**config.mk**
```make
export PLATFORM = ihp-sg13g2
export DESIGN_NAME = mem_access_unit
export DESIGN_NICKNAME = d
export VERILOG_FILES = /design/src/rtl/mem_access_unit_pkg.sv /design/src/rtl/mem_access_unit_align.sv /design/src/rtl/mem_access_unit.sv
export SDC_FILE = /design/constraint.sdc
export NUM_CORES = 1
export LEC_CHECK = 0
export ABC_CLOCK_PERIOD_IN_PS = 1700
export BUFFER_PORTS_ARGS = -buffer_cell sg13g2_buf_2
export CAP_MARGIN = 10
export CORE_ASPECT_RATIO = 1.25
export CORE_MARGIN = 24
export CORE_UTILIZATION = 51
export CTS_BUF_LIST = sg13g2_buf_16
export DETAILED_ROUTE_END_ITERATION = 8
export HOLD_SLACK_MARGIN = 0.1
export PLACE_DENSITY = 0.82
export SYNTH_ARGS = -nofsm -noshare
export SYNTH_HDL_FRONTEND = slang
export SYNTH_HIERARCHICAL = 1
export SYNTH_SLANG_ARGS = --single-unit
```
**constraint.sdc**
```tcl
create_clock -name clk -period 1.7 [get_ports clk]
set_input_delay 0.255 -clock clk [delete_from_list [all_inputs] [get_ports clk]]
set_output_delay 0.255 -clock clk [all_outputs]
set_load 0.005 [all_outputs]
```
**src/rtl/mem_access_unit_pkg.sv**
```systemverilog
// Shared lc3b types for the memory-access stage: control-word fields and FSM state.
package lc3b_types;

    typedef logic [15:0] lc3b_word;

    typedef struct packed {
        logic mem_read;
        logic mem_write;
        logic mem_indirect;
        logic mem_byte;
    } lc3b_control_word;

    typedef enum logic [1:0] {
        IDLE,
        ACC1,
        ACC2,
        DONE
    } lc3b_mem_state_t;

    function automatic lc3b_word sext8(input logic [7:0] b);
        return {{8{b[7]}}, b};
    endfunction

endpackage

```
**src/rtl/mem_access_unit_align.sv**
```systemverilog
// Byte-lane handling: load lane select with sign extension, store replication, write enables.
module mem_byte_align
    import lc3b_types::*;
(
    input  logic       byte_mode,
    input  logic       byte_sel,
    input  logic       is_write,
    input  lc3b_word   rdata,
    input  lc3b_word   store_data,
    output lc3b_word   load_data,
    output lc3b_word   wdata,
    output logic [1:0] byte_enable
);

    always_comb begin
        load_data   = rdata;
        wdata       = store_data;
        byte_enable = 2'b11;
        if (byte_mode) begin
            load_data = byte_sel ? sext8(rdata[15:8]) : sext8(rdata[7:0]);
            if (is_write) begin
                wdata       = {store_data[7:0], store_data[7:0]};
                byte_enable = byte_sel ? 2'b10 : 2'b01;
            end
        end
    end

endmodule

```
**src/rtl/mem_access_unit.sv**
```systemverilog
// lc3b MEM-stage access unit: one access for LDR/STR/LDB/STB, two for LDI/STI, stalling until done.
module mem_access_unit
    import lc3b_types::*;
(
    input  logic             clk,
    input  logic             reset_n,
    input  lc3b_control_word control_word,
    input  logic [15:0]      alu,
    input  logic [15:0]      mem_data,
    input  logic             byte_sel,
    input  logic             advance,
    input  logic [15:0]      dmem_rdata,
    input  logic             dmem_resp,
    output logic [15:0]      dmem_address,
    output logic             dmem_read,
    output logic             dmem_write,
    output logic [15:0]      dmem_wdata,
    output logic [1:0]       dmem_byte_enable,
    output logic             stall,
    output logic [15:0]      mem_result
);

    lc3b_mem_state_t state_q, state_d;
    lc3b_word        pointer_q, pointer_d;
    lc3b_word        result_q, result_d;
    lc3b_word        load_data;
    logic            mem_op;
    logic            byte_mode;

    assign mem_op     = control_word.mem_read | control_word.mem_write;
    assign byte_mode  = (state_q == ACC1) && control_word.mem_byte && !control_word.mem_indirect;
    assign mem_result = result_q;

    mem_byte_align u_align (
        .byte_mode   (byte_mode),
        .byte_sel    (byte_sel),
        .is_write    (control_word.mem_write),
        .rdata       (dmem_rdata),
        .store_data  (mem_data),
        .load_data   (load_data),
        .wdata       (dmem_wdata),
        .byte_enable (dmem_byte_enable)
    );

    always_comb begin
        state_d      = state_q;
        pointer_d    = pointer_q;
        result_d     = result_q;
        dmem_address = alu;
        dmem_read    = 1'b0;
        dmem_write   = 1'b0;
        stall        = 1'b0;
        unique case (state_q)
            IDLE: begin
                stall = mem_op;
                if (mem_op) state_d = ACC1;
            end
            ACC1: begin
                stall = 1'b1;
                if (control_word.mem_indirect) begin
                    dmem_read    = 1'b1;
                    dmem_address = {alu[15:1], 1'b0};
                    if (dmem_resp) begin
                        pointer_d = dmem_rdata;
                        state_d   = ACC2;
                    end
                end else begin
                    dmem_read    = control_word.mem_read;
                    dmem_write   = control_word.mem_write;
                    dmem_address = control_word.mem_byte ? alu : {alu[15:1], 1'b0};
                    if (dmem_resp) begin
                        if (control_word.mem_read) result_d = load_data;
                        state_d = DONE;
                    end
                end
            end
            ACC2: begin
                stall        = 1'b1;
                dmem_read    = control_word.mem_read;
                dmem_write   = control_word.mem_write;
                dmem_address = {pointer_q[15:1], 1'b0};
                if (dmem_resp) begin
                    if (control_word.mem_read) result_d = load_data;
                    state_d = DONE;
                end
            end
            DONE: begin
                // Hold here until the MEM register moves on so a held store is not replayed.
                if (advance) state_d = IDLE;
            end
            default: state_d = IDLE;
        endcase
    end

    always_ff @(posedge clk or negedge reset_n) begin
        if (!reset_n) begin
            state_q   <= IDLE;
            pointer_q <= '0;
            result_q  <= '0;
        end else begin
            state_q   <= state_d;
            pointer_q <= pointer_d;
            result_q  <= result_d;
        end
    end

endmodule

```
==> impl_metrics.py, run 1 <==
metrics = {
    "clock_tree": {
        "clockBufferDepth": 2,
        "cts_setup_buffers": 0,
        "cts-root-buf": "buf_16",
        "clock-sinks": 33,
        "cts_buffers": 9,
        "ctsResizeCount": 0,
        "htreeDepth": 3,
        "cts_hold_buf": 0,
        "cts_tree": "built",
        "clk_latency_ps": 160,
        "path_clk_slew_ps": 20,
    },
    "routing": {
        "routed_wl_um": 12500,
        "drc_errors": 0,
        "wl_per_cell_um": 30.5,
        "vias": 2523,
        "dr.pass1.iters": 4,
        "ant_nets": 0,
        "avgViaCountPerCell": 6.14,
        "drt_iter0_markers": 251,
    },
    "synthesis": {
        "yosys.cell_types.count": 23,
        "ys_ff_latch": 33,
        "synthesis.nets": 338,
        "synth.top_cell.area_share": 0.357,
        "yosys_warnings": 4,
        "syn_area_per_cell_um2": 16.1,
        "synthTopCellsByArea": "dfrbpq_1, mux2_1, nor2_1",
        "netlist_area_um2": 4530,
        "syn_inst": 281,
        "yosysSeqAreaShare": 0.357,
        "yosysTopAreaCell": "dfrbpq_1",
    },
    "sta": {
        "maxSlewViolCount": 0,
        "hold_violations": 0,
        "whs_ps": 302,
        "tns_ps": 0,
        "tightestPinTransition_ps": 243,
        "drv_fanout": 0,
        "finalCritPeriodShare": 0.917,
        "fin_skew_ps": 3.58,
        "post-route-min-period_ps": 1560,
        "rsz0062_at_grt": "no",
        "max_freq_mhz": 641,
        "setup_viol": 0,
        "relSlewSlack": 0.903,
        "fin_ws_ps": 140,
    },
    "floorplan": {
        "die_area_um2": 20300,
        "taps": 0,
        "core_area_um2": 8570,
        "io_pins": 110,
        "initial_core_util": 0.528,
        "die_h_um": 153,
        "die_x_um": 132,
        "row_count": 27,
    },
    "finish": {
        "multi_input_area_um2": 2560,
        "final_common_cell": "buf_2",
        "stdcell_count": 411,
        "nets": 463,
        "fillers": 433,
        "ff_latch_area_um2": 1620,
        "drive_above_1_share": 0.316,
        "final_cell_area_um2": 5890,
        "antenna_cells": 0,
        "syn2layout_area_growth_pct": 30.1,
        "post-route-util": 0.687,
        "layout_common_cells": "buf_2, mux2_1, buf_1",
    },
    "place": {
        "place_ws_ps": 207,
        "port_buffers": 109,
        "dp_hpwl_um": 9860,
        "place.gp.congestion": 0.599,
        "placed_area_um2": 5440,
        "dp_cells": 395,
    },
    "setup_path": {
        "path_class": "register to output port",
        "path_buf_inv": 4,
        "crit_end": "dmem_address[14]",
        "crit_family": "buffers and inverters",
        "worstReg2RegStart": "state_q[0]",
        "cp.depth": 6,
        "crit_arrival_ps": 1300,
        "cp_max_fo": 8,
        "slowest_stage": "buf_1",
        "startpoint_type": "register",
        "timing.rr.end": "mem_result[11]",
        "worstRegToRegCells": 7,
        "crit_path_cell_trace": "buf_1 > buf_1 > buf_1 > nand2b_1 > mux2_1 > buf_2",
        "timing.critical_path.mode_cell": "buf_1",
        "cp-end-kind": "output port",
        "rrSetupSlack_ps": 230,
        "worst_ep_required_time_ps": 1440,
        "crit_path_max_incr_delay_ps": 200,
        "cp-startpoint": "state_q[1]",
    },
    "grt": {
        "grt_pass1_wl_um": 18500,
        "grt_pass1_vias": 2564,
        "grtUsageTotal": 0.0831,
        "overflow": 0,
        "grt_max_degree": 9,
        "antenna_found_initial": 0,
    },
    "outcome": {
        "status": "finished clean",
    },
    "power": {
        "powerDensity_nw_per_um2": 734,
        "vdd_drop_max_mv": 7.01,
        "leakagePower_nw": 211,
        "p_total_mw": 4.32,
    },
    "min_path": {
        "hold_class": "input pin to register",
    },
    "run": {
        "drv_cap": 0,
    },
}
[cell families (layout without fill, tap and decap cells)]
family / after synthesis / count (layout) / synth area share
compound gates: 71 / 71 / 0.174
buf+inv: 32 / 162 / 0.0770
xor+xnor: 1 / 1 / 0.00321
simple gates: 89 / 89 / 0.165
flops: 33 / 33 / 0.357
mux: 55 / 55 / 0.223
[cell type report]
cell class | count | share of cell area
Clock inverter | 7 | 0.00647
Clock buffer | 9 | 0.0693
Multi-Input combinational cell | 216 | 0.435
Sequential cell | 33 | 0.275
Timing Repair Buffer | 146 | 0.215
[sequential cells by signal, summed over array words and instances (netlist names)]
signal,cells
mem_result,16
pointer_q,15
state_q,2
[synth_stat cells (all sizes together)]
master,instances
dfrbpq,33
and2,2
a21o,16
buf,32
or2,18
a21oi,17
xor2,1
nand2,7
nor2b,2
nand2b,21
a221oi,16
nor3,1
nor2,35
o21ai,22
mux2,55
nand3,3
[report_power, final]
group / switching [mW] / internal [mW]
logic: 0.751 / 0.805
registers: 0.160 / 1.52
clock network: 0.308 / 0.780
total: 1.22 / 3.10
[layer usage]
layer | up-vias | routed length [um] | global-route usage
Metal5 | - | 0 | 0
Metal4 | 0 | 358 | 0.00203
Metal2 | 1189 | 6970 | 0.223
Metal3 | 70 | 5200 | 0.119
Metal1 | 1264 | - | -
[worst min-delay path by stage]
| stage | from | endpoint | slack (ps) | cells after the start |
|---|---|---|---|---|
| after floorplan | pointer_q[14] | pointer_q[14] | 300 | 1 |
| after global placement | pointer_q[13] | pointer_q[13] | 310 | 1 |
| after detailed placement | pointer_q[1] | pointer_q[1] | 310 | 1 |
| after CTS | dmem_rdata[1] | pointer_q[1] | 290 | 2 |
| after global routing | dmem_rdata[2] | pointer_q[2] | 280 | 2 |
| final | dmem_rdata[2] | pointer_q[2] | 300 | 2 |
No activity file was read; power rests on OpenSTA's default activity.
==> run 2, diff against run 1 <==
--- a/config.mk
+++ b/config.mk
@@ -14,6 +14,7 @@
 export CTS_BUF_LIST = sg13g2_buf_16
 export DETAILED_ROUTE_END_ITERATION = 8
 export HOLD_SLACK_MARGIN = 0.1
+export MAX_ROUTING_LAYER = Metal4
 export PLACE_DENSITY = 0.82
 export SYNTH_ARGS = -nofsm -noshare
 export SYNTH_HDL_FRONTEND = slang
==> run 2 against run 1 <==
Sequential power barely moved; power fell by 0.27%; final cell count did not move; register-to-register slack barely moved; largest power group unchanged.
==> impl_metrics.py, run 2 (same netlist as run 1, synthesis figures left out) <==
metrics = {
    "outcome": {
        "status": "finished clean",
    },
    "finish": {
        "multi_input_area_um2": 2560,
        "drive_above_1_share": 0.316,
        "fillers": 433,
        "largest_reg_flops": 16,
        "layout_common_cells": "buf_2, mux2_1, buf_1",
        "antenna_cells": 0,
        "nets": 463,
        "ff_latch_area_um2": 1620,
        "final_common_cell": "buf_2",
        "syn2layout_area_growth_pct": 30.1,
    },
    "floorplan": {
        "row_count": 27,
        "die_area_um2": 20300,
        "die_h_um": 153,
        "io_pins": 110,
        "core_area_um2": 8570,
        "initial_core_util": 0.528,
        "die_x_um": 132,
        "taps": 0,
    },
    "clock_tree": {
        "cts_buffers": 9,
        "clockBufferDepth": 2,
        "clock-sinks": 33,
        "cts_hold_buf": 0,
        "path_clk_slew_ps": 20,
        "cts-root-buf": "buf_16",
        "cts_tree": "built",
        "cts_setup_buffers": 0,
        "clk_latency_ps": 160,
        "ctsResizeCount": 0,
        "htreeDepth": 3,
    },
    "grt": {
        "grt_pass1_vias": 2570,
        "grtUsageTotal": 0.115,
        "overflow": 0,
        "antenna_found_initial": 0,
        "grt_pass1_wl_um": 18600,
        "grt.metal4_usage": 0.00203,
        "grt_max_degree": 9,
        "metal2_usage": 0.226,
        "grt_busiest_layer": "Metal2",
        "grtUsagemetal3": 0.118,
    },
    "sta": {
        "tightestPinTransition_ps": 244,
        "hold_violations": 0,
        "finalCritPeriodShare": 0.919,
        "setup_viol": 0,
        "maxSlewViolCount": 0,
        "fin_skew_ps": 3.10,
        "drv_fanout": 0,
        "rsz0062_at_grt": "no",
        "post-route-min-period_ps": 1560,
        "relSlewSlack": 0.903,
        "max_freq_mhz": 640,
        "tns_ps": 0,
    },
    "routing": {
        "ant_nets": 0,
        "drc_errors": 0,
        "wl_per_cell_um": 30.3,
        "drt_iter0_markers": 283,
        "avgViaCountPerCell": 6.11,
        "routed_wl_um": 12400,
        "vias": 2512,
        "dr.pass1.iters": 4,
    },
    "setup_path": {
        "rrSetupSlack_ps": 240,
        "startpoint_type": "register",
        "worst_ep_required_time_ps": 1440,
        "path_class": "register to output port",
        "cp-startpoint": "state_q[1]",
        "worstRegToRegCells": 7,
        "worstReg2RegStart": "state_q[0]",
        "crit_end": "dmem_address[14]",
        "crit_arrival_ps": 1310,
        "timing.rr.end": "mem_result[11]",
        "cp-end-kind": "output port",
        "cp_max_fo": 8,
    },
    "min_path": {
        "hold_class": "input pin to register",
        "hold_start": "dmem_rdata[1]",
    },
    "run": {
        "drv_cap": 0,
    },
    "power": {
        "leakagePower_nw": 211,
        "vdd_drop_max_mv": 7.01,
        "p_total_mw": 4.31,
        "powerDensity_nw_per_um2": 732,
    },
    "place": {
        "port_buffers": 109,
        "dp_hpwl_um": 9860,
        "place.gp.congestion": 0.751,
    },
}
[run 2: cell counts in the layout (fill, tap and decap cells not counted)]
No cell type changed its count.
[run 2: where the power goes]
part	total [mW]	switching, mW	internal (mW)
clock	1.09	0.307	0.780
combinational	1.55	0.741	0.805
sequential	1.68	0.159	1.52
[run 2: worst min path at each step]
stage                     cells past startpoint  slack (ps)            end
after floorplan                               1         300  pointer_q[14]
after global placement                        1         310  pointer_q[13]
after detailed placement                      1         310   pointer_q[1]
after CTS                                     2         290   pointer_q[1]
after global routing                          2         280   pointer_q[2]
final                                         2         300   pointer_q[1]
[run 2: layout make-up]
type,count,share of cell area
repair buffers,146,0.215
clock inverters,7,0.00647
multi-input cells,216,0.435
flip-flops and latches,33,0.275
clock buffers,9,0.0693
[run 2: metal layers]
metal | part of all wire | routed length, um | vias to the layer above
Metal1 | - | - | 1265
Metal5 | 0 | 0 | -
Metal3 | 0.41 | 5150 | 88
Metal2 | 0.54 | 6780 | 1159
Metal4 | 0.041 | 507 | 0
[run 2: through the flow]
stage               utilization  instances  setup WS, ps  hold WS (ps)  area, um^2
floorplan                     -        281           165           299        4530
global placement          0.635        395           235           311        5440
detailed placement        0.635        395           207           313        5440
CTS                       0.687        411           141           286        5890
global route              0.687        411          24.5           284        5890
finish                    0.687        411           138           302        5890
[run 2: worst max-delay path, cell delays in order, from the launching register on]
cell,delay (ps)
dfrbpq_1,180
buf_1,190
buf_1,200
buf_1,200
nand2b_1,140
mux2_1,160
buf_2,80
==> run 3, diff against run 2 <==
--- a/config.mk
+++ b/config.mk
@@ -16,6 +16,7 @@
 export HOLD_SLACK_MARGIN = 0.1
 export MAX_ROUTING_LAYER = Metal4
 export PLACE_DENSITY = 0.82
+export SETUP_SLACK_MARGIN = 0.2
 export SYNTH_ARGS = -nofsm -noshare
 export SYNTH_HDL_FRONTEND = slang
 export SYNTH_HIERARCHICAL = 1
==> run 3 against run 2 <==
Largest cell class unchanged; worst hold slack got worse by 3.0 ps; critical endpoint is now dmem_wdata[12]; sequential power barely moved; flip-flop and latch count is the same; clock power barely moved; count of clock-buffer cells in the layout did not move; clock skew down 0.90 ps; via count shrank 1.6%; maximum frequency increased by 11%; wire length down 1.8%; critical path depth stayed put; largest power group unchanged; highest routed layer unchanged; global-route usage fell by 0.29 points.
==> impl_metrics.py, run 3 (same netlist as run 1, synthesis figures left out) <==
metrics = {
    "outcome": {
        "status": "finished clean",
    },
    "setup_path": {
        "cp-startpoint": "state_q[1]",
        "worst_ep_required_time_ps": 1440,
        "cp_max_fo": 8,
        "worstReg2RegStart": "state_q[1]",
        "cp-end-kind": "output port",
        "crit_arrival_ps": 1150,
        "path_class": "register to output port",
        "startpoint_type": "register",
    },
    "finish": {
        "antenna_cells": 0,
        "multi_input_area_um2": 2570,
        "fillers": 421,
        "ff_latch_area_um2": 1620,
        "nets": 462,
        "final_common_cell": "buf_2",
        "layout_common_cells": "buf_2, mux2_1, buf_1",
        "drive_above_1_share": 0.324,
        "largest_reg_flops": 16,
        "post-route-util": 0.687,
        "syn2layout_area_growth_pct": 30.2,
    },
    "run": {
        "drv_cap": 0,
    },
    "grt": {
        "grtUsageTotal": 0.112,
        "antenna_found_initial": 0,
        "overflow": 0,
        "grt_pass1_vias": 2473,
        "grt_max_degree": 9,
        "grt_pass1_wl_um": 18100,
    },
    "routing": {
        "dr.pass1.iters": 4,
        "drt_iter0_markers": 234,
        "routed_wl_um": 12200,
        "ant_nets": 0,
        "metal3WireLength_um": 5040,
        "avgViaCountPerCell": 6.03,
        "dr_wl_metal4_um": 420,
        "wl_metal2_um": 6740,
        "wl_per_cell_um": 29.8,
        "drc_errors": 0,
        "vias": 2471,
    },
    "clock_tree": {
        "cts_hold_buf": 0,
        "clk_latency_ps": 160,
        "path_clk_slew_ps": 20,
        "cts_tree": "built",
        "cts_buffers": 9,
        "cts-root-buf": "buf_16",
        "clockBufferDepth": 2,
        "cts_setup_buffers": 0,
        "clock-sinks": 33,
        "htreeDepth": 3,
    },
    "sta": {
        "drv_fanout": 0,
        "relSlewSlack": 0.906,
        "finalCritPeriodShare": 0.827,
        "tns_ps": 0,
        "max_freq_mhz": 711,
        "rsz0062_at_grt": "no",
        "setup_viol": 0,
        "fin_skew_ps": 2.20,
        "tightestPinTransition_ps": 237,
        "maxSlewViolCount": 0,
        "hold_violations": 0,
        "post-route-min-period_ps": 1410,
    },
    "power": {
        "powerDensity_nw_per_um2": 732,
        "p_total_mw": 4.31,
        "vdd_drop_max_mv": 5.08,
        "leakagePower_nw": 211,
    },
    "floorplan": {
        "die_area_um2": 20300,
        "initial_core_util": 0.528,
        "die_x_um": 132,
        "die_h_um": 153,
        "taps": 0,
        "io_pins": 110,
        "row_count": 27,
        "core_area_um2": 8570,
    },
    "place": {
        "port_buffers": 109,
        "place.gp.congestion": 0.717,
        "dp_hpwl_um": 9930,
    },
    "min_path": {
        "hold_class": "input pin to register",
        "hold_start": "dmem_rdata[6]",
    },
}
run 3: layer usage:
metal / track usage / part of all wire / vias up
Metal1: - / - / 1265
Metal2: 0.219 / 0.55 / 1135
Metal3: 0.116 / 0.41 / 71
Metal4: 0.00180 / 0.034 / 0
Metal5: - / 0 / -
run 3: worst max-delay path, stage by stage (launching register included):
cell and delay, ps:
dfrbpq_1 210, nand2b_1 130, nor2_2 130, nand2_2 70, buf_1 190, mux2_1 180
buf_2 80
run 3: report_power, final:
part	switching, mW	internal [mW]
logic	0.729	0.814
registers	0.168	1.52
clock network	0.299	0.780
total	1.20	3.11
run 3: through the flow:
step,setup WS (ps),instances,hold slack [ps],area (um^2)
after detailed placement,283,394,312,5440
after global placement,328,394,310,5440
after CTS,222,410,289,5890
final,294,410,299,5890
after floorplan,256,281,299,4530
after global routing,228,410,283,5890
run 3: final timing paths:
check / to / slack [ps] / cells after the start
hold / removal: pointer_q[6] / 300 / 2
setup reg to reg: mem_result[8] / 350 / 7
setup / recovery: dmem_wdata[12] / 290 / 6
min in group asynchronous: mem_result[3] / 350 / 1
max in group asynchronous: mem_result[7] / 1040 / 2
hold reg to reg: pointer_q[14] / 320 / 1
run 3: repair_timing:
| item | 4_1_cts | 5_1_grt |
|---|---|---|
| setup endpoints to repair | 0 | 9 |
| resized for setup | 0 | 1 |
| endpoints found under the hold margin | 0 | 0 |
run 3: cell type report:
| cell class | instances | area share |
|---|---|---|
| timing repair buffer | 145 | 0.214 |
| clock buffer | 9 | 0.0693 |
| sequential | 33 | 0.274 |
| clock inverter | 7 | 0.00647 |
| multi-input combinational | 216 | 0.436 |
